--- src/rtl/pattern_pkg.sv ---
// ----------------------------------------------------------------------------
// pattern_pkg
// Shared defaults and FSM state type for the pattern inserter and window
// matcher.
//   PAT_CW   : default carrier width in bits
//   PAT_PW   : default pattern width in bits (PAT_PW <= PAT_CW)
//   PAT_NPOS : number of window positions for the defaults
//   state_e  : inserter FSM states
// ----------------------------------------------------------------------------
package pattern_pkg;

    localparam int unsigned PAT_CW   = 8;
    localparam int unsigned PAT_PW   = 4;
    localparam int unsigned PAT_NPOS = PAT_CW - PAT_PW + 1;

    typedef enum logic [1:0] {
        IDLE   = 2'd0,
        INSERT = 2'd1,
        VERIFY = 2'd2,
        DONE   = 2'd3
    } state_e;

    // Width of an index able to address NPOS window positions.
    function automatic int unsigned idx_width(input int unsigned npos);
        return (npos > 1) ? $clog2(npos) : 1;
    endfunction

endpackage

--- src/rtl/pattern_window_match.sv ---
// ----------------------------------------------------------------------------
// pattern_window_match
// Combinational sliding-window compare: flags every position k where the
// carrier slice [k+PW-1:k] equals the pattern.
//   i_word  [CW-1:0]      : carrier word
//   i_pat   [PW-1:0]      : pattern
//   o_match [CW-PW:0]     : bit k set iff i_word[k+PW-1:k] == i_pat
// ----------------------------------------------------------------------------
module pattern_window_match
    import pattern_pkg::*;
#(
    parameter int unsigned CW = PAT_CW,
    parameter int unsigned PW = PAT_PW
) (
    input  logic [CW-1:0]    i_word,
    input  logic [PW-1:0]    i_pat,
    output logic [CW-PW:0]   o_match
);

    localparam int unsigned NPOS = CW - PW + 1;

    always_comb begin
        o_match = '0;
        for (int k = 0; k < NPOS; k++) begin
            o_match[k] = (i_word[k +: PW] == i_pat);
        end
    end

endmodule

--- src/rtl/pattern_inserter.sv ---
// ----------------------------------------------------------------------------
// pattern_inserter
// Builds a carrier word with a pattern written at each requested window
// position (highest position first, one position per cycle), then checks the
// finished word with pattern_window_match and presents word, flags and status.
//   clk        : clock, rising edge
//   rst        : synchronous active-high reset
//   in_valid   : request present
//   in_ready   : request can be accepted (IDLE only)
//   c_in       : carrier word
//   d_in       : pattern
//   pos_mask   : bit k requests insertion at position k
//   out_valid  : result present
//   out_ready  : consumer takes the result
//   word_out   : carrier after insertion
//   match_out  : per-position match flags on word_out
//   ok_out     : every requested position still holds the pattern
// ----------------------------------------------------------------------------
module pattern_inserter
    import pattern_pkg::*;
#(
    parameter int unsigned CW = PAT_CW,
    parameter int unsigned PW = PAT_PW
) (
    input  logic            clk,
    input  logic            rst,
    input  logic            in_valid,
    output logic            in_ready,
    input  logic [CW-1:0]   c_in,
    input  logic [PW-1:0]   d_in,
    input  logic [CW-PW:0]  pos_mask,
    output logic            out_valid,
    input  logic            out_ready,
    output logic [CW-1:0]   word_out,
    output logic [CW-PW:0]  match_out,
    output logic            ok_out
);

    localparam int unsigned NPOS = CW - PW + 1;
    localparam int unsigned IW   = idx_width(NPOS);

    state_e              r_state;
    logic                r_in_ready;
    logic                r_out_valid;
    logic [CW-1:0]       r_word;
    logic [PW-1:0]       r_pat;
    logic [NPOS-1:0]     r_mask;
    logic [IW-1:0]       r_idx;
    logic [CW-1:0]       r_word_out;
    logic [NPOS-1:0]     r_match_out;
    logic                r_ok_out;

    logic [CW-1:0]       w_word_ins;
    logic [NPOS-1:0]     w_match;

    // Word after this cycle's candidate position (r_idx) is written, if masked.
    always_comb begin
        w_word_ins = r_word;
        for (int k = 0; k < NPOS; k++) begin
            if ((r_idx == IW'(k)) && r_mask[k]) begin
                w_word_ins[k +: PW] = r_pat;
            end
        end
    end

    pattern_window_match #(
        .CW (CW),
        .PW (PW)
    ) u_match (
        .i_word  (r_word),
        .i_pat   (r_pat),
        .o_match (w_match)
    );

    always_ff @(posedge clk) begin
        if (rst) begin
            r_state     <= IDLE;
            r_in_ready  <= 1'b1;
            r_out_valid <= 1'b0;
            r_word      <= '0;
            r_pat       <= '0;
            r_mask      <= '0;
            r_idx       <= '0;
            r_word_out  <= '0;
            r_match_out <= '0;
            r_ok_out    <= 1'b0;
        end else begin
            unique case (r_state)
                IDLE: begin
                    if (in_valid && r_in_ready) begin
                        r_word     <= c_in;
                        r_pat      <= d_in;
                        r_mask     <= pos_mask;
                        r_idx      <= IW'(NPOS - 1);
                        r_in_ready <= 1'b0;
                        r_state    <= INSERT;
                    end else begin
                        // Re-arms one cycle after returning from DONE.
                        r_in_ready <= 1'b1;
                    end
                end
                INSERT: begin
                    r_word <= w_word_ins;
                    if (r_idx == '0) begin
                        r_state <= VERIFY;
                    end else begin
                        r_idx <= r_idx - 1'b1;
                    end
                end
                VERIFY: begin
                    r_word_out  <= r_word;
                    r_match_out <= w_match;
                    r_ok_out    <= ((w_match & r_mask) == r_mask);
                    r_state     <= DONE;
                end
                DONE: begin
                    // Results are already stable; out_valid is raised on the
                    // first DONE edge and held until the consumer takes them.
                    if (!r_out_valid) begin
                        r_out_valid <= 1'b1;
                    end else if (out_ready) begin
                        r_out_valid <= 1'b0;
                        r_state     <= IDLE;
                    end
                end
                default: begin
                    r_state <= IDLE;
                end
            endcase
        end
    end

    assign in_ready  = r_in_ready;
    assign out_valid = r_out_valid;
    assign word_out  = r_word_out;
    assign match_out = r_match_out;
    assign ok_out    = r_ok_out;

endmodule

--- config.mk ---
export PLATFORM = asap7
export DESIGN_NAME = pattern_inserter
export DESIGN_NICKNAME = d
export VERILOG_FILES = /design/src/rtl/pattern_pkg.sv /design/src/rtl/pattern_window_match.sv /design/src/rtl/pattern_inserter.sv
export SDC_FILE = /design/constraint.sdc
export NUM_CORES = 1
export LEC_CHECK = 0
export BUFFER_PORTS_ARGS = -buffer_cell BUFx2_ASAP7_75t_R
export CORE_UTILIZATION = 52
export CORNER = BC
export CTS_CLUSTER_DIAMETER = 10
export DETAILED_ROUTE_END_ITERATION = 10
export GPL_ROUTABILITY_DRIVEN = 0
export GPL_TIMING_DRIVEN = 0
export PLACE_DENSITY = 0.73
export SLEW_MARGIN = 25
export SYNTH_ARGS = -nofsm -noshare
export SYNTH_HDL_FRONTEND = slang
export SYNTH_SLANG_ARGS = --single-unit
--- constraint.sdc ---
# times in ps, capacitances in fF
create_clock -name clk -period 204 [get_ports clk]
set_input_delay 0 -clock clk [delete_from_list [all_inputs] [get_ports clk]]
set_output_delay 0 -clock clk [all_outputs]
set_load 1 [all_outputs]
==> metrics, run 1 <==
status finished, final reports clean; CTS HTree Levels 2; number of global-route vias before repair 2478; Initial Util 54.0%; DR WL/cell 1.76 µm; Net Switching 0.425 mW; fin crit share 95.9%; Worst-Margin Slew 44.1 ps; combinational power share 47.1%; Levels on crit path 6; Hold Path Class in -> reg; M4 usage 2.39%; Max Cap Viol 0; worst-skew pair later-pin latency 40 ps; Synth Instances 267; M2 wire length 268 µm; reg2reg end ok_out$_SDFFE_PP0P_; pwr dens 31200 mW/mm²; top cell type's share of synthesized area 32.5%; Core Rows 29; final hold viol count 0; total track usage 8.78%; Synth Net Count 288; WP data arrival 229 ps; Worst Hold Slack 0.821 ps; syn avg cell area 0.128 µm²; sequential area share after synthesis 32.5%; largest net degree at the start of global routing 14; Worst R2R Path Depth 6; r2r setup slk 8 ps; DP Area 38.3 µm²; root buffer cell BUFx2; Synth area leaders DFFHQNx1, XNOR2x2, OA211x2; DRC 0; CTS clk-pin slew, worst paths 29 ps; die extent in x 10.1 µm; Synth area leader DFFHQNx1; Crit Path Category reg -> reg; CP max stage delay 46 ps; Fmax 5110 MHz; dpl hpwl 526 µm; GR Layer Usage M3 18.1%; Slowest cell on crit path DFFHQNx1; CP max FO 10; M4 Wirelength 60 µm; antenna cells 0; routed vias/inst 6.69; Final ANT Viol Nets 0; drt pass-1 iters 4; most frequent cells in the layout BUFx2, DFFHQNx1, INVx1; Clock power frac 20.7%; crit path cell chain BUFx2 -> XNOR2x2 -> AND4x1 -> OA222x2 -> AND4x1 -> OR2x2; Starting DRT DRC Count 31; Die H 10.1 µm; layer with the highest usage M2; Yosys reg bits 38; Port-buffer cells 35; DP Worst Slack 3.74 ps; M2 Use GR 19.3%; deepest clock path buffer count 2; first-pass GRT wire length 1130 µm; Max-slew headroom 86.2%; setup_tns 0 ps; Switching Share 32.4%; Setup crit end kind flop; Slew Limit Fails 0; register area 11.1 µm²; Critical Path RT 237 ps; startpoint types flop; hold-critical path depth 5; worst hold path endpoint r_word[6]$_SDFFE_PP0P_; final wirelength 705 µm; Worst Setup SP r_pat[3]$_SDFFE_PP0P_; synthesis-to-layout area growth 23.6%; CP Buf/Inv Count 1; Final setup viols 0; I/O pin count 37; setup slack after layout 8.31 ps; routed vias 2683; VDD IR max 6.59 mV; internal power contribution 0.886 mW; Post-Syn Area 34.0 µm²; ys async rst share 0%; RSZ-0062 raised after global routing no; Cell variety after synth 34; Leak 27.8 nW; clock sink count 38; total CTS buffers 5; CTS tree done; core area 63.0 µm²; DIE AREA 102 µm²; skew final 4.14 ps; footprint of the multi-input gates 19.6 µm²; Finished Cell Area 42.1 µm²; crit-path most repeated cell AND4x1; Final nets 363; commonest non-fill, non-tap cell in the layout BUFx2; share of layout cells above drive strength 1 52.8%; grt ovf 0; minimum clock period 196 ps; Main synth FF type DFFHQNx1; reg2reg start r_pat[3]$_SDFFE_PP0P_; FILL cells 356; M3 WL post-DR 344 µm; overall power 1.31 mW; sequential share of power 32.2%; Largest delay share family, worst path simple AND/OR/NAND/NOR gates; Yosys Warn Count 1; Hold Startpoint c_in[6]
==> power by group through the flow <==
stage / Clock (mW) / Sequential (mW) / Combinational (mW)
finish: 0.272 / 0.422 / 0.618
global placement: 0 / 0.432 / 0.597
CTS: 0.274 / 0.421 / 0.616
floorplan: 0 / 0.427 / 0.522
detailed placement: 0 / 0.433 / 0.601
global route: 0.278 / 0.425 / 0.643
==> state kept, by name, indices dropped and copies added (netlist names) <==
register and cells:
r_word 8, in_ready 1, match_out 5, r_mask 5, r_idx 3, word_out 8, out_valid 1, r_state 2
r_pat 4, ok_out 1
==> worst min-delay path: cells and delay by family <==
kind | cells | cell delay (ps)
buffers and inverters | 2 | 23
and+or+nand+nor | 1 | 7
AOI/OAI and AO/OA | 2 | 24
==> per-stage QoR <==
stage,std cells,utilization [%]
after floorplan,267,-
after global placement,360,60.8
after detailed placement,360,60.8
after CTS,401,66.7
after global routing,401,66.8
final,401,66.8
==> worst max-delay path by stage <==
stage | endpoint | slack [ps]
6_report | ok_out$_SDFFE_PP0P_ | 8
5_1_grt | ok_out$_SDFFE_PP0P_ | 1
4_1_cts | r_word[3]$_SDFFE_PP0P_ | 3
3_5_place_dp | r_word[3]$_SDFFE_PP0P_ | 4
3_3_place_gp | r_word[3]$_SDFFE_PP0P_ | 3
2_1_floorplan | ok_out$_SDFFE_PP0P_ | 17
==> per-layer routing <==
metal	vias up	part of all wire (%)
M7	-	0
M6	0	0
M5	0	4.5
M4	31	8.5
M3	173	49
M2	1402	38
M1	1077	-
==> final cells by class <==
cell class / count / area share, %
Inverter: 34 / 3.67
Timing Repair Buffer: 68 / 11.8
Multi-Input combinational cell: 174 / 46.6
Sequential cell: 38 / 26.4
Clock inverter: 1 / 0.173
Tap cell: 58 / 4.02
Buffer: 21 / 4.43
Clock buffer: 7 / 2.94
==> logic make-up (layout without fill, tap and decap cells) <==
family,Yosys count,in the layout,share of synthesized area (%)
AO/OA/AOI/OAI,77,77,26.6
XOR/XNOR,20,20,9.42
buffers and inverters,55,131,9.98
AND/OR/NAND/NOR,77,77,21.4
flip-flops,38,38,32.5
==> cell usage after synthesis, drive strengths merged (3+ instances only) <==
| cell type | instances |
|---|---|
| NOR2 | 9 |
| AO21 | 20 |
| OR2 | 5 |
| OR3 | 3 |
| OA222 | 3 |
| NAND2 | 22 |
| AND2 | 12 |
| AND3 | 9 |
| AO32 | 3 |
| DFFHQN | 38 |
| XNOR2 | 20 |
| OR4 | 3 |
| OA211 | 25 |
| OA21 | 7 |
| AO221 | 3 |
| AND4 | 11 |
| BUF | 21 |
| INV | 34 |
| AOI21 | 3 |
==> what timing repair did <==
action / in CTS / in global routing
endpoints found under the hold margin: 23 / 0
setup buffers: 0 / 0
gates resized for setup: 0 / 3
setup endpoints to repair: 0 / 3
hold buffers: 33 / 0
(Power assumes the default switching activity.)
==> run 2: changes to the inputs <==
Settings changed: CORE_UTILIZATION 52 to 40, PLACE_DENSITY 0.73 to 0.59.
==> metrics, run 2 (synthesis results as in run 1) <==
Critical Path RT 236 ps; Setup crit end kind flop; setup_tns 0 ps; fin crit share 98.7%; final wirelength 745 µm; CTS HTree Levels 2; Worst-Margin Slew 44.3 ps; CTS clk-pin slew, worst paths 30 ps; core area 81.8 µm²; Leak 27.5 nW; drt pass-1 iters 4; CTS tree done; root buffer cell BUFx2; Port-buffer cells 35; Core Rows 33; Final nets 363; deepest clock path buffer count 2; Hold Path Class in -> reg; Initial Util 41.6%; status finished, final reports clean; Slew Limit Fails 0; clock sink count 38; number of global-route vias before repair 2500; largest net degree at the start of global routing 13; Starting DRT DRC Count 116; overall power 1.29 mW; dpl hpwl 556 µm; DR WL/cell 1.82 µm; commonest non-fill, non-tap cell in the layout BUFx2; I/O pin count 37; Hold Startpoint rst; most frequent cells in the layout BUFx2, DFFHQNx1, INVx1; Final setup viols 0; Final ANT Viol Nets 0; Fmax 4970 MHz; CP max FO 10; RSZ-0062 raised after global routing no; final hold viol count 0; Worst Setup SP r_state[0]$_SDFFE_PP0P_; synthesis-to-layout area growth 23.8%; grt ovf 0; antenna cells 0; DRC 0; worst-skew pair later-pin latency 41 ps; routed vias 2651; total CTS buffers 5; VDD IR max 7.03 mV; WP data arrival 233 ps; Max Cap Viol 0; Crit Path Category reg -> reg; total track usage 7.55%; footprint of the multi-input gates 19.6 µm²; Die H 11.2 µm; routed vias/inst 6.48; FILL cells 457; first-pass GRT wire length 1200 µm; Max-slew headroom 86.2%; register area 11.1 µm²; DIE AREA 126 µm²; minimum clock period 201 ps; pwr dens 30500 mW/mm²; reg2reg start r_state[0]$_SDFFE_PP0P_; startpoint types flop; die extent in x 11.2 µm; share of layout cells above drive strength 1 52.5%; skew final 4.59 ps; r2r setup slk 3 ps
-- run 2: changes by cell type in the layout (fill, tap and decap cells not counted), sizes merged --
cell and change:
BUF +1, INV -1
-- run 2: routing by layer --
metal	share of wire, %	wire, µm	track usage (%)
M2	41	306	17.2
M4	7.0	52	1.97
M3	49	362	15.3
M5	3.1	23	2.11
M7	0	0	0
M6	0	0	0
-- run 2: what timing repair did --
action / CTS / global route
endpoints found under the hold margin: 23 / 1
setup endpoints to repair: 0 / 1
setup buffers: 0 / 0
gates resized for setup: 0 / 2
hold buffers: 32 / 1
-- run 2: critical path, cell delays in order, from the launching register on --
cell and delay, ps:
DFFHQNx1 57, AND3x4 32, NAND2x1 10, BUFx3 23, AO32x1 25, AO221x1 23
OA211x2 19
-- run 2: worst paths after layout --
path                                                to  depth (start not counted)
worst max-delay path            r_word[3]$_SDFFE_PP0P_                          6
worst min-delay path            r_word[5]$_SDFFE_PP0P_                          4
worst max register to register  r_word[3]$_SDFFE_PP0P_                          6
worst min register to register   in_ready$_SDFFE_PP1P_                          2
-- run 2: final cells by class --
| cell class | instances | area share [%] |
|---|---|---|
| inverters | 34 | 3.67 |
| repair buffers | 68 | 11.8 |
| multi-input cells | 174 | 46.6 |
| clock buffers | 8 | 2.73 |
| plain buffers | 21 | 4.43 |
| flip-flops and latches | 38 | 26.3 |
| well taps | 66 | 4.57 |
-- run 2: report_power, final --
| part | internal (mW) | switching (mW) | total (mW) | leakage (nW) |
|---|---|---|---|---|
| clock network | 0.143 | 0.103 | 0.246 | 0.989 |
| registers | 0.381 | 0.0395 | 0.420 | 6.15 |
| logic | 0.338 | 0.282 | 0.620 | 20.4 |
-- run 2: per-stage QoR --
stage / utilization (%) / instances / instance area [µm²] / hold slack (ps) / worst slack [ps]
after floorplan: - / 267 / 34.0 / 11.1 / 17.0
after global routing: 51.5 / 409 / 42.2 / 0.0595 / 0.988
after detailed placement: 47.1 / 368 / 38.5 / 19.7 / 3.58
after CTS: 51.4 / 408 / 42.0 / 0.00932 / 2.76
final: 51.5 / 409 / 42.2 / 1.09 / 2.60
after global placement: 47.1 / 368 / 38.5 / 19.3 / 3.35
==> run 3: changes to the inputs <==
Settings changed: CAP_MARGIN set to 5, SETUP_SLACK_MARGIN set to 50.0.
==> metrics, run 3 (synthesis results as in run 1) <==
status finished, final reports clean; deepest clock path buffer count 2; VDD IR max 7.93 mV; Core Rows 33; Final nets 391; CTS clk-pin slew, worst paths 29 ps; Worst Hold Slack 0.971 ps; CTS HTree Levels 2; startpoint types flop; root buffer cell BUFx2; DIE AREA 126 µm²; pwr dens 30600 mW/mm²; synthesis-to-layout area growth 37.6%; die extent in x 11.2 µm; Critical Path RT 243 ps; drt pass-1 iters 3; Finished Cell Area 46.8 µm²; final hold viol count 0; setup slack after layout 19.8 ps; overall power 1.43 mW; Leak 34.0 nW; Die H 11.2 µm; Starting DRT DRC Count 80; first-pass GRT wire length 1250 µm; grt ovf 0; Core Util, Final 57.3%; CTS tree done; largest net degree at the start of global routing 13; WP data arrival 224 ps; DRC 0; DP Area 38.9 µm²; Slew Limit Fails 0; routed vias/inst 6.34; share of layout cells above drive strength 1 58.5%; dpl hpwl 559 µm; routed vias 2771; clock sink count 38; Crit Path Category reg -> reg; I/O pin count 37; antenna cells 0; most frequent cells in the layout BUFx2, DFFHQNx1, INVx1; commonest non-fill, non-tap cell in the layout BUFx2; fin crit share 90.3%; final non-filler cell total 437; worst-skew pair later-pin latency 40 ps; core area 81.8 µm²; Max Cap Viol 0; CP max FO 8; DR WL/cell 1.80 µm; final wirelength 787 µm; Worst-Margin Slew 42.7 ps; Setup crit end kind flop; Port-buffer cells 35; setup_tns 0 ps; Placed Cells 368; Initial Util 41.6%; total CTS buffers 5; Hold Path Class in -> reg; number of global-route vias before repair 2620; Max-slew headroom 86.7%; DP Worst Slack 3.08 ps; minimum clock period 184 ps; Final ANT Viol Nets 0; skew final 3.75 ps; Fmax 5430 MHz; RSZ-0062 raised after global routing yes; FILL cells 467; Final setup viols 0; total track usage 7.82%
## run 3: changes by cell type in the layout (fill, tap and decap cells not counted), moves of 3 or more
cell     delta
BUFx12f     +3
NAND2x1     -6
BUFx3      +18
BUFx2       -9
AND2x4      +3
NAND2x2     +6
INVx2       -3
BUFx6f     +15
AND2x2      -3
## run 3: repair_timing
| item | in CTS | in global routing |
|---|---|---|
| hold buffers | 32 | 0 |
| endpoints found under the setup margin | 18 | 34 |
| hold endpoints to repair | 23 | 0 |
| pin swaps | 14 | 13 |
| resized for setup | 31 | 15 |
| cloned | 1 | 0 |
| setup buffers | 22 | 6 |
## run 3: layer usage
| layer | up-vias | GRT usage, % | wire [µm] | part of all wire [%] |
|---|---|---|---|---|
| M1 | 1133 | - | - | - |
| M2 | 1465 | 16.8 | 297 | 38 |
| M3 | 154 | 16.9 | 401 | 51 |
| M4 | 19 | 2.39 | 72 | 9.1 |
| M5 | 0 | 1.54 | 17 | 2.2 |
| M6 | 0 | 0 | 0 | 0 |
| M7 | - | 0 | 0 | 0 |
## run 3: worst paths after layout
kind                                 end             startpoint  slack, ps  depth (start not counted)
setup / recovery  r_word[1]$_SDFFE_PP0P_  r_idx[1]$_SDFFE_PP0P_         20                          7
hold / removal     r_pat[2]$_SDFFE_PP0P_                d_in[2]          1                          4
setup reg to reg  r_word[1]$_SDFFE_PP0P_  r_idx[1]$_SDFFE_PP0P_         20                          7
hold reg to reg    in_ready$_SDFFE_PP1P_  in_ready$_SDFFE_PP1P_         51                          2
## run 3: critical path: stages, from the launching register on
cell	delay, ps
DFFHQNx1	43
BUFx6f	17
NAND2x2	7
OR4x1	27
AO32x1	26
BUFx6f	16
AO221x1	21
OA211x2	25
## run 3: area by class of cell
class                      count  area (µm²)  area share [%]
multi-input combinational    174        20.2            43.2
sequential                    38        11.1            23.7
timing repair buffer          96        8.21            17.5
buffer                        21        2.62            5.60
tap                           66        1.92            4.11
inverter                      34        1.60            3.42
clock buffer                   8        1.15            2.46
## run 3: power by group
part | internal, mW | switching (mW) | leakage, nW
clock network | 0.143 | 0.102 | 0.989
registers | 0.381 | 0.0420 | 6.19
logic | 0.447 | 0.319 | 26.8
